### config.mk
export PLATFORM = ihp-sg13g2
export DESIGN_NAME = aes_round_sequencer_flat
export DESIGN_NICKNAME = d
export VERILOG_FILES = /design/src/rtl/aes_pkg.sv /design/src/rtl/aes_round_sequencer_if.sv /design/src/rtl/aes_round_counter.sv /design/src/rtl/aes_round_sequencer.sv /design/src/flat_wrapper.sv
export SDC_FILE = /design/constraint.sdc
export NUM_CORES = 1
export LEC_CHECK = 0
export CORE_AREA = 18 18 206 209
export CTS_CLUSTER_DIAMETER = 40
export DETAILED_ROUTE_END_ITERATION = 7
export DIE_AREA = 0 0 224 227
export DONT_BUFFER_PORTS = 1
export RECOVER_POWER = 100
export SKIP_CTS_REPAIR_TIMING = 1
export SLEW_MARGIN = 30
export SYNTH_ARGS = -nofsm -noshare
export SYNTH_HDL_FRONTEND = slang
export SYNTH_SLANG_ARGS = --single-unit
export TNS_END_PERCENT = 100
### constraint.sdc
create_clock -name clk -period 3.2 [get_ports clk]
set_input_delay 0.64 -clock clk [delete_from_list [all_inputs] [get_ports clk]]
set_output_delay 0.64 -clock clk [all_outputs]
set_load 0.01 [all_outputs]
### src/rtl/aes_pkg.sv
// Shared AES types and constants for the iterative encryption controller.
package aes_pkg;

    localparam int AES_BLOCK_W = 128;
    localparam int AES128_NR   = 10;

    typedef logic [AES_BLOCK_W-1:0] aes_block_t;

    typedef enum logic [1:0] {
        IDLE,
        ROUND,
        DONE
    } seq_state_t;

endpackage

### src/rtl/aes_round_sequencer_if.sv
// Plaintext-in / ciphertext-out valid/ready streams of the round sequencer.
interface aes_round_sequencer_if;

    logic                in_valid;
    logic                in_ready;
    aes_pkg::aes_block_t in_data;
    logic                out_valid;
    logic                out_ready;
    aes_pkg::aes_block_t out_data;

    modport master (
        output in_valid, in_data, out_ready,
        input  in_ready, out_valid, out_data
    );

    modport slave (
        input  in_valid, in_data, out_ready,
        output in_ready, out_valid, out_data
    );

endinterface

### src/rtl/aes_round_counter.sv
// Loadable round counter; terminal flags the final round (count == NR).
module aes_round_counter #(
    parameter int NR     = 10,
    parameter int KIDX_W = 4
) (
    input  logic              clk,
    input  logic              rst,
    input  logic              clr,
    input  logic              load,
    input  logic [KIDX_W-1:0] load_val,
    input  logic              inc,
    output logic [KIDX_W-1:0] count,
    output logic              terminal
);

    logic [KIDX_W-1:0] count_reg;

    // clr beats load so an abort always wins over a new block
    always_ff @(posedge clk or posedge rst) begin
        if (rst) begin
            count_reg <= '0;
        end else if (clr) begin
            count_reg <= '0;
        end else if (load) begin
            count_reg <= load_val;
        end else if (inc) begin
            count_reg <= count_reg + 1'b1;
        end
    end

    assign count    = count_reg;
    assign terminal = (count_reg == KIDX_W'(NR));

endmodule

### src/rtl/aes_round_sequencer.sv
// Iterative AES controller: owns the state register and round counter and
// steers an external combinational round datapath plus round-key lookup.
module aes_round_sequencer
    import aes_pkg::*;
#(
    parameter int NR     = AES128_NR,
    parameter int KIDX_W = 4
) (
    input  logic                  clk,
    input  logic                  rst,
    aes_round_sequencer_if.slave  bus,
    output logic [KIDX_W-1:0]     key_idx,
    input  aes_block_t            key_data,
    output aes_block_t            dp_in,
    output logic                  dp_last,
    input  aes_block_t            dp_out,
    output logic                  busy,
    input  logic                  flush
);

    seq_state_t        fsm_reg, fsm_next;
    aes_block_t        state_reg, state_next;
    logic [KIDX_W-1:0] round;
    logic              round_last;
    logic              cnt_clr, cnt_load, cnt_inc;

    aes_round_counter #(
        .NR     (NR),
        .KIDX_W (KIDX_W)
    ) u_round_counter (
        .clk      (clk),
        .rst      (rst),
        .clr      (cnt_clr),
        .load     (cnt_load),
        .load_val (KIDX_W'(1)),
        .inc      (cnt_inc),
        .count    (round),
        .terminal (round_last)
    );

    always_ff @(posedge clk or posedge rst) begin
        if (rst) begin
            fsm_reg   <= IDLE;
            state_reg <= '0;
        end else begin
            fsm_reg   <= fsm_next;
            state_reg <= state_next;
        end
    end

    always_comb begin
        fsm_next      = fsm_reg;
        state_next    = state_reg;
        cnt_clr       = 1'b0;
        cnt_load      = 1'b0;
        cnt_inc       = 1'b0;
        bus.in_ready  = 1'b0;
        bus.out_valid = 1'b0;
        key_idx       = '0;
        dp_last       = 1'b0;

        case (fsm_reg)
            IDLE: begin
                bus.in_ready = 1'b1;
                // key index 0 is the initial AddRoundKey whitening key
                if (bus.in_valid && !flush) begin
                    state_next = bus.in_data ^ key_data;
                    cnt_load   = 1'b1;
                    fsm_next   = ROUND;
                end
            end
            ROUND: begin
                key_idx    = round;
                dp_last    = round_last;
                state_next = dp_out ^ key_data;
                if (round_last) begin
                    cnt_clr  = 1'b1;
                    fsm_next = DONE;
                end else begin
                    cnt_inc  = 1'b1;
                end
            end
            DONE: begin
                bus.out_valid = 1'b1;
                if (bus.out_ready) begin
                    fsm_next = IDLE;
                end
            end
            default: begin
                fsm_next = IDLE;
            end
        endcase

        if (flush) begin
            fsm_next = IDLE;
            cnt_clr  = 1'b1;
        end
    end

    assign bus.out_data = state_reg;
    assign dp_in        = state_reg;
    assign busy         = (fsm_reg != IDLE);

endmodule
### src/flat_wrapper.sv
// flat-port wrapper written by rule: the top's interface ports become plain ports
module aes_round_sequencer_flat import aes_pkg::*;
#(
    parameter int NR     = AES128_NR,
    parameter int KIDX_W = 4
)
  (clk, rst, key_idx, key_data, dp_in, dp_last, dp_out, busy, flush, bus_in_valid, bus_in_data, bus_out_ready, bus_in_ready, bus_out_valid, bus_out_data);
  aes_round_sequencer_if bus_i ();
  input  logic clk;
  input  logic rst;
  output logic [KIDX_W-1:0] key_idx;
  input  aes_block_t key_data;
  output aes_block_t dp_in;
  output logic dp_last;
  input  aes_block_t dp_out;
  output logic busy;
  input  logic flush;
  input wire logic [$bits(bus_i.in_valid)-1:0] bus_in_valid;
  input wire logic [$bits(bus_i.in_data)-1:0] bus_in_data;
  input wire logic [$bits(bus_i.out_ready)-1:0] bus_out_ready;
  output wire logic [$bits(bus_i.in_ready)-1:0] bus_in_ready;
  output wire logic [$bits(bus_i.out_valid)-1:0] bus_out_valid;
  output wire logic [$bits(bus_i.out_data)-1:0] bus_out_data;
  assign bus_i.in_valid = bus_in_valid;
  assign bus_i.in_data = bus_in_data;
  assign bus_i.out_ready = bus_out_ready;
  assign bus_in_ready = bus_i.in_ready;
  assign bus_out_valid = bus_i.out_valid;
  assign bus_out_data = bus_i.out_data;
  aes_round_sequencer #(.NR(NR), .KIDX_W(KIDX_W)) u_core (.clk(clk), .rst(rst), .bus(bus_i), .key_idx(key_idx), .key_data(key_data), .dp_in(dp_in), .dp_last(dp_last), .dp_out(dp_out), .busy(busy), .flush(flush));
endmodule
==> impl_results.md, run 1 <==
- Area growth syn-to-layout: 2.73%
- Required time of the critical path: 3.44 ns
- Routed wire per std cell: 51.8 um
- Most frequent cells in the layout: mux2_1, dfrbpq_1, xor2_1
- Post-synthesis xor/xnor area fraction: 12.4%
- Static Leak: 1380 nW
- Final HPWL DP: 29900 um
- Placer Congestion: just over 0.7
- Synth warn: 1
- Hold Crit Class: reg -> reg
- Worst Tran Pin Value: 0.540 ns
- CP Capture Type: flop
- Final cell count without fillers: 677
- Tmin final: about 2.6 ns
- Simple-gate portion of the synthesized area: under 10%
- Vias in the first global route: between 5000 and 6000
- WL final: about 35000 um
- Antenna diode count: 0
- Clk Latency, worst-skew pair: between 0.3 and 0.4 ns
- Pins over their fanout limit: 1
- Ys flop type: dfrbpq_1
- Vias: roughly 4800
- Fin crit share: roughly four fifths
- Complex-gate fraction of the synthesized area: less than 1%
- Critical Path AT: approximately 2.8 ns
- PD cells: roughly 370 mW/mm^2
- Setup TNS: 0 ns
- Mux contribution to synthesized area: a little under a third
- CTS tree: built
- Cells after Synth: 721
- Power Total: about 0.0058 W
- All-Layer GR Usage: about 8.8%
- Metal3 wire len: 18200 um
- Worst-path maximum fanout: 8
- Die Width: between 200 and 250 um
- IO buf count: 0
- Worst-path clk slew: approximately 0.020 ns
- Via density per instance: 7.07
- Setup Viol. Count Final: 0
- Clock root cell: buf_8
- Number of tapcells: 0
- Die Height: between 200 and 250 um
- Clock skew: 0.00504 ns
- Slew Limit Fails: 0
- # Max-Cap Violations: 0
- Failing checks: fanout limit
- Routed Metal2 length: 16600 um
- Top sig layer: Metal4
- RSZ-0062 raised after global routing: no
- Final Cell Area: between 0.015 and 0.02 sq mm
- Die area: 0.0508 sq mm
- Antenna viol nets, final: 0
- Worst slew margin: approximately four fifths
- Status: finished with violations
- Critical path launch point type: flop
- Maximum VDD drop: a little under 4 mV
- Max clock buf depth: 3
- Core Region: around 0.035 sq mm
- Inst Count DP: roughly 620
- Initial cell density of the core: approximately 43%
- Pre-antenna DRT Iters: 4
- Total CTS buffers: 49
- Yosys cell types: 25
- Net Count, Synth: roughly 1100
- FILL cells: 1985
- Syn Area/Cell: between 20 and 25 sq um
- Post-Syn Area: roughly 0.015 sq mm
- Post-DP Area: around 0.014 sq mm
- Flops & latches, synth: roughly 130
- Remaining routing DRC violations: 0
- Largest net degree at the start of global routing: 17
- Largest family of logic cells by synthesized area: multiplexers
- WL Metal4: between 200 and 250 um
- Gr ovfl total: 0
- Antenna violations before repair: 0
- Share of layout cells above drive strength 1: between 8 and 9%
- Crit path kind: reg -> reg
- Commonest non-fill, non-tap cell in the layout: mux2_1
- Clock sink total: between 100 and 150
- Max reg flops: approximately 130
- CTS H-Tree Depth: 5
- Fmax: 388 MHz
- Post-synthesis sequential area ratio: between 40% and 50%
- Final Hold Viols: 0
- First-pass GRT wire length: 49100 um
- Ports: 653
- Site row count: 50
- DRT iter0 DRCs: 214
- Fin nets: approximately 1100
layout make-up:
| class | instances | area (sq um) | area share [%] |
|---|---|---|---|
| multi-input cells | 421 | 6850 | 44.1 |
| flip-flops and latches | 134 | 6560 | 42.2 |
| clock buffers | 49 | 1500 | 9.68 |
| repair buffers | 61 | 559 | 3.60 |
| clock inverters | 6 | 32.7 | 0.210 |
| inverters | 6 | 32.7 | 0.210 |
routing by layer:
metal,global-route usage [%],up-vias
Metal1,-,2330
Metal2,19.2,2409
Metal3,16.0,50
Metal4,0.226,0
Metal5,0,-
metrics by stage:
step	hold slack, ns	setup slack [ns]	utilization [%]
finish	0.326	0.621	43.8
global route	0.309	0.389	43.8
CTS	0.318	0.948	44.0
detailed placement	0.320	0.946	39.7
global placement	0.303	1.05	39.7
floorplan	0.288	0.0630	-
logic make-up (layout without fill, tap and decap cells):
| group | count (synthesis) | in the layout |
|---|---|---|
| xor gates and xnor gates | 129 | 129 |
| AOI/OAI and AO/OA | 7 | 7 |
| DFF | 134 | 134 |
| and+or+nand+nor | 29 | 29 |
| buffers and inverters | 166 | 122 |
| muxes | 256 | 256 |
worst max-delay path: stages, from the launching register on:
cell and delay, ns:
dfrbpq_1 0.24, nand2b_1 0.16, buf_1 0.23, buf_1 0.27
buf_8 0.15, buf_8 0.09, buf_8 0.09, buf_8 0.08
buf_1 0.19, buf_1 0.23, buf_1 0.25, mux2_1 0.24
xor2_1 0.11, mux2_1 0.11
synth_stat cells, types with 2 or more instances:
cell type	count	area [sq um]
dfrbpq_1	134	6560
buf_1	128	929
nand2b_1	4	36.3
buf_4	11	160
and2_1	3	27.2
or2_1	2	18.1
a21oi_1	4	36.3
inv_1	6	32.7
buf_2	9	81.6
nor2_1	4	29.0
nand3_1	4	36.3
buf_8	2	47.2
nor2b_1	4	36.3
nand4_1	3	32.7
mux2_1	256	4640
buf_16	10	454
xor2_1	129	1870
power by group:
part,switching (W),internal [W]
registers,0.000419,0.00269
logic,0.000209,0.000382
clock network,0.000603,0.00148
total,0.00123,0.00456
final timing paths:
check	startpoint	to	slack, ns	cells after the start
worst max-delay path	u_core.fsm_reg[1]	u_core.bus.out_data[127]	0.62	13
worst min-delay path	u_core.u_round_counter.count[2]	u_core.u_round_counter.count[2]	0.33	2
worst max register to register	u_core.fsm_reg[1]	u_core.bus.out_data[127]	0.62	13
worst min register to register	u_core.u_round_counter.count[2]	u_core.u_round_counter.count[2]	0.33	2
max in group asynchronous	rst	u_core.bus.out_data[94]	1.77	4
min in group asynchronous	rst	u_core.bus.out_data[89]	0.66	1
Power figures use the tool's default switching activity.
==> run 2: changes to the inputs <==
- clock period: 3.2 -> 2.2 ns (I/O delays scaled with it)
==> impl_results.md, run 2 (synthesis results as in run 1) <==
- Status: finished with violations (unchanged)
- Clock sink total: 134 (unchanged)
- CTS H-Tree Depth: 5 (unchanged)
- FILL cells: 1995 (was 1985)
- Total CTS buffers: 49 (unchanged)
- Gr ovfl total: 0 (unchanged)
- RSZ-0062 raised after global routing: no (unchanged)
- Critical path launch point type: flop (unchanged)
- Clock share of power: 35.8% (was 36.1%)
- Fin crit share: 89.6% (was 80.6%)
- FF-to-FF Start: u_core.fsm_reg[1] (unchanged)
- Antenna diode count: 0 (unchanged)
- Max clock buf depth: 3 (unchanged)
- Critical Path AT: 2.21 ns (was 2.82 ns)
- Die Width: 224 um (unchanged)
- Setup Viol. Count Final: 0 (unchanged)
- Initial cell density of the core: 42.6% (unchanged)
- Power Total: 0.00846 W (was 0.00579 W)
- Worst Tran Pin Value: 0.509 ns (was 0.540 ns)
- Core Region: 0.0355 sq mm (unchanged)
- Area growth syn-to-layout: 4.21% (was 2.73%)
- Die Height: 227 um (unchanged)
- Max reg flops: 128 (unchanged)
- Worst Hold Launch: flush (was u_core.u_round_counter.count[2])
- Sequential share of power: 53.7% (about the same)
- Slew Limit Fails: 0 (unchanged)
- Worst-path clk slew: 0.02 ns (about the same)
- Fin nets: 1069 (was 1062)
- Pre-antenna DRT Iters: 4 (unchanged)
- Tmin final: 1.97 ns (was 2.58 ns)
- Failing checks: fanout limit (unchanged)
- Register area: 0.00656 sq mm (unchanged)
- Vias: 4936 (was 4789)
- Final cell count without fillers: 684 (was 677)
- Setup TNS: 0 ns (unchanged)
- Area of the multi-input gates: 0.00685 sq mm (unchanged)
- Inst Count DP: 629 (was 622)
- Post-Route Utilization: 44.4% (was 43.8%)
- Static Leak: 1360 nW (was 1380 nW)
- PD cells: 537 mW/mm^2 (was 372 mW/mm^2)
- Remaining routing DRC violations: 0 (unchanged)
- CTS tree: built (unchanged)
- Worst slew margin: 79.7% (was 78.5%)
- Crit path kind: reg -> reg (unchanged)
- Clock skew: 0.00389 ns (was 0.00504 ns)
- WL final: 35600 um (was 35100 um)
- Required time of the critical path: 2.44 ns (was 3.44 ns)
- Final HPWL DP: 30400 um (was 29900 um)
- All-Layer GR Usage: 8.94% (was 8.76%)
- Vias in the first global route: 5599 (was 5543)
- # Max-Cap Violations: 0 (unchanged)
- Share of layout cells above drive strength 1: 9.36% (was 8.42%)
- Critical path origin: u_core.fsm_reg[1] (unchanged)
- Fmax: 507 MHz (was 388 MHz)
- CP Capture Type: flop (unchanged)
- Routed wire per std cell: 52.1 um (was 51.8 um)
- Clock root cell: buf_8 (unchanged)
- Via density per instance: 7.22 (was 7.07)
- DRT iter0 DRCs: 194 (was 214)
- Placer Congestion: 0.726 (was 0.723)
- Worst-path maximum fanout: 8 (unchanged)
- Sw Share: 21.4% (was 21.3%)
- Commonest non-fill, non-tap cell in the layout: mux2_1 (unchanged)
- Antenna viol nets, final: 0 (unchanged)
- Die area: 0.0508 sq mm (unchanged)
- IO buf count: 0 (unchanged)
- Ports: 653 (unchanged)
- Number of tapcells: 0 (unchanged)
- Clk Latency, worst-skew pair: 0.36 ns (about the same)
- Hold Crit Class: in -> reg (was reg -> reg)
- Net switching power figure: 0.00181 W (was 0.00123 W)
- First-pass GRT wire length: 50100 um (was 49100 um)
- Most frequent cells in the layout: mux2_1, dfrbpq_1, xor2_1 (unchanged)
- Antenna violations before repair: 0 (unchanged)
- Largest net degree at the start of global routing: 17 (unchanged)
- Site row count: 50 (unchanged)
- Maximum VDD drop: 3.68 mV (was 3.92 mV)
- Final Hold Viols: 0 (unchanged)
- Combinational power share: 10.5% (was 10.2%)
- Internal: 0.00665 W (was 0.00456 W)
- WHS: 0.131 ns (was 0.326 ns)
- Pins over their fanout limit: 1 (unchanged)
==> run 2: final cells by class <==
type	instances	area share [%]
timing repair buffer	68	4.96
multi-input combinational	421	43.4
clock buffer	49	9.54
inverter	6	0.207
sequential	134	41.6
clock inverter	6	0.207
==> run 2: power by group through the flow <==
stage | Sequential (W) | Combinational (W) | Clock (W)
floorplan | 0.00422 | 0.00112 | 0
global placement | 0.00458 | 0.000874 | 0
detailed placement | 0.00458 | 0.000895 | 0
CTS | 0.00456 | 0.000896 | 0.00307
global route | 0.00461 | 0.000959 | 0.00319
finish | 0.00454 | 0.000884 | 0.00303
==> run 2: critical path, cell delays in order (launching register included) <==
cell      delay, ns
dfrbpq_1       0.25
nand2b_1       0.20
buf_8          0.14
buf_16         0.08
buf_16         0.07
buf_16         0.07
buf_16         0.07
buf_8          0.08
buf_8          0.08
buf_2          0.13
buf_1          0.22
mux2_1         0.22
xor2_1         0.11
mux2_1         0.12
==> run 2: path summary, 6_finish.rpt <==
kind / endpoint / slack, ns / cells after the start
min reg2reg: u_core.u_round_counter.count[2] / 0.32 / 2
min in group asynchronous: u_core.bus.out_data[13] / 0.47 / 1
max reg2reg: u_core.bus.out_data[115] / 0.23 / 13
min: u_core.fsm_reg[1] / 0.13 / 1
max in group asynchronous: u_core.u_round_counter.count[1] / 1.21 / 3
max: u_core.bus.out_data[115] / 0.23 / 13
==> run 2: metrics by stage <==
stage	worst slack, ns	cell area [sq um]
after detailed placement	0.252	14300
final	0.229	15800
after CTS	0.250	15800
after global routing	0.0999	15800
after floorplan	0.381	15100
after global placement	0.307	14300
==> run 2: routing by layer <==
layer,wire [um],vias up,GRT usage (%)
Metal3,18500,76,16.2
Metal5,0,-,0
Metal2,16700,2510,19.6
Metal4,447,0,0.357
Metal1,-,2350,-
==> run 3: changes to the inputs <==
- CORE_AREA: 18 18 206 209 -> not set
- CORE_MARGIN: not set -> 18
- CORE_UTILIZATION: not set -> 35
- DIE_AREA: 0 0 224 227 -> not set
==> impl_results.md, run 3 (synthesis results as in run 1) <==
- Status: finished with violations (unchanged)
- Failing checks: fanout limit (unchanged)
- Area growth syn-to-layout: 4.08% (was 4.21%)
- Critical path launch point type: flop (unchanged)
- Final Hold Viols: 0 (unchanged)
- Final HPWL DP: 31600 um (was 30400 um)
- # Max-Cap Violations: 0 (unchanged)
- DRT iter0 DRCs: 215 (was 194)
- Sw Share: 21.5% (was 21.4%)
- Setup TNS: 0 ns (unchanged)
- Worst Hold Launch: flush (unchanged)
- Hold Crit Class: in -> reg (unchanged)
- Commonest non-fill, non-tap cell in the layout: mux2_1 (unchanged)
- Pins over their fanout limit: 1 (unchanged)
- Net switching power figure: 0.00182 W (was 0.00181 W)
- Total CTS buffers: 49 (unchanged)
- Antenna diode count: 0 (unchanged)
- Internal: 0.00664 W (was 0.00665 W)
- Fin crit share: 93.3% (was 89.6%)
- Sequential share of power: 53.5% (was 53.7%)
- WL Metal4: 648 um (was 447 um)
- Vias: 4964 (was 4936)
- Site row count: 54 (was 50)
- Remaining routing DRC violations: 0 (unchanged)
- Pre-antenna DRT Iters: 4 (unchanged)
- Vias in the first global route: 5593 (was 5599)
- Routed wire per std cell: 53.8 um (was 52.1 um)
- Placer Congestion: 0.708 (was 0.726)
- Gr ovfl total: 0 (unchanged)
- Routed Metal2 length: 17700 um (was 16700 um)
- Initial cell density of the core: 35.7% (was 42.6%)
- Tmin final: 2.05 ns (was 1.97 ns)
- Most frequent cells in the layout: mux2_1, dfrbpq_1, xor2_1 (unchanged)
- IO buf count: 0 (unchanged)
- Clock skew: 0.00296 ns (was 0.00389 ns)
- Required time of the critical path: 2.44 ns (about the same)
- Share of layout cells above drive strength 1: 9.13% (was 9.36%)
- Worst-path clk slew: 0.02 ns (about the same)
- Via density per instance: 7.19 (was 7.22)
- PD cells: 538 mW/mm^2 (was 537 mW/mm^2)
- Register area: 0.00656 sq mm (unchanged)
- Die Height: 244 um (was 227 um)
- Worst Tran Pin Value: 0.476 ns (was 0.509 ns)
- Top sig layer: Metal4 (unchanged)
- WL final: 37100 um (was 35600 um)
- Static Leak: 1780 nW (was 1360 nW)
- Clk Latency, worst-skew pair: 0.36 ns (about the same)
- Antenna violations before repair: 0 (unchanged)
- Critical path origin: u_core.fsm_reg[1] (unchanged)
- Critical Path AT: 2.29 ns (was 2.21 ns)
- Slew Limit Fails: 0 (unchanged)
- RSZ-0062 raised after global routing: no (unchanged)
- Setup Viol. Count Final: 0 (unchanged)
- First-pass GRT wire length: 50500 um (was 50100 um)
- All-Layer GR Usage: 7.76% (was 8.94%)
- Ports: 653 (unchanged)
- Clock sink total: 134 (unchanged)
- Die Width: 244 um (was 224 um)
- Largest net degree at the start of global routing: 17 (unchanged)
- R2R setup slack: 0.15 ns (was 0.23 ns)
- Clock root cell: buf_8 (unchanged)
- Area of the multi-input gates: 0.00685 sq mm (about the same)
- Die area: 0.0595 sq mm (was 0.0508 sq mm)
- Antenna viol nets, final: 0 (unchanged)
- Clock share of power: 36.1% (was 35.8%)
- Max clock buf depth: 3 (unchanged)
- Combinational power share: 10.4% (was 10.5%)
- CP Capture Type: flop (unchanged)
- Final Cell Area: 0.0157 sq mm (was 0.0158 sq mm)
- Maximum VDD drop: 4.76 mV (was 3.68 mV)
- Post-DP Area: 0.0144 sq mm (was 0.0143 sq mm)
- Fin nets: 1075 (was 1069)
- FF-to-FF Start: u_core.fsm_reg[1] (unchanged)
- Worst-path maximum fanout: 8 (unchanged)
- CTS H-Tree Depth: 5 (unchanged)
- Fmax: 487 MHz (was 507 MHz)
- Number of tapcells: 0 (unchanged)
- Crit path kind: reg -> reg (unchanged)
- CTS tree: built (unchanged)
- Max reg flops: 128 (unchanged)
- Worst slew margin: 81.0% (was 79.7%)
- Metal3 wire len: 18800 um (was 18500 um)
- Core Region: 0.0423 sq mm (was 0.0355 sq mm)
- FILL cells: 2569 (was 1995)
run 3: changes by cell type in the layout (fill, tap and decap cells not counted):
cell / previous run / this run
buf_16: 20 / 19
buf_8: 41 / 39
nand2b_1: 5 / 4
nand2b_2: 0 / 1
buf_2: 3 / 4
buf_1: 53 / 61
run 3: per-stage QoR:
stage | util [%] | hold WS [ns] | instances | power [W] | setup WS [ns]
after detailed placement | 33.9 | 0.326 | 635 | 0.00548 | -0.0222
final | 37.2 | 0.142 | 690 | 0.00847 | 0.147
after global placement | 33.9 | 0.304 | 634 | 0.00545 | 0.0844
after CTS | 37.6 | 0.120 | 690 | 0.00858 | -0.0172
after floorplan | - | 0.288 | 721 | 0.00533 | 0.381
after global routing | 37.2 | 0.108 | 690 | 0.00881 | 0.0270
run 3: worst paths after layout:
check / end / depth (start not counted)
setup / recovery: u_core.bus.out_data[110] / 14
hold / removal: u_core.u_round_counter.count[0] / 1
setup reg to reg: u_core.bus.out_data[110] / 14
hold reg to reg: u_core.u_round_counter.count[2] / 2
max in group asynchronous: u_core.bus.out_data[20] / 4
min in group asynchronous: u_core.bus.out_data[77] / 1
run 3: power by group through the flow:
stage	Sequential [W]	Clock [W]	Combinational, W
4_1_cts	0.00455	0.00311	0.000911
6_report	0.00453	0.00305	0.000882
3_5_place_dp	0.00457	0	0.000910
5_1_grt	0.00461	0.00324	0.000958
3_3_place_gp	0.00457	0	0.000880
2_1_floorplan	0.00422	0	0.00112
run 3: cell type report:
cell class	count	area share, %
clock buffer	49	9.55
clock inverter	6	0.207
inverter	6	0.207
multi-input combinational	421	43.5
sequential	134	41.7
timing repair buffer	74	4.81
run 3: metal layers:
metal,vias to the layer above,track usage [%]
Metal1,2356,-
Metal3,83,13.8
Metal4,0,0.412
Metal5,-,0
Metal2,2525,17.1
run 3: worst max-delay path: stages (launching register included):
cell and delay (ns):
dfrbpq_1 0.17, nand2b_2 0.12, buf_1 0.20, buf_1 0.28, buf_16 0.15, buf_16 0.08, buf_16 0.07, buf_8 0.08
buf_8 0.09, buf_8 0.09, buf_8 0.09, buf_8 0.09, mux2_1 0.18, xor2_1 0.11, mux2_1 0.12
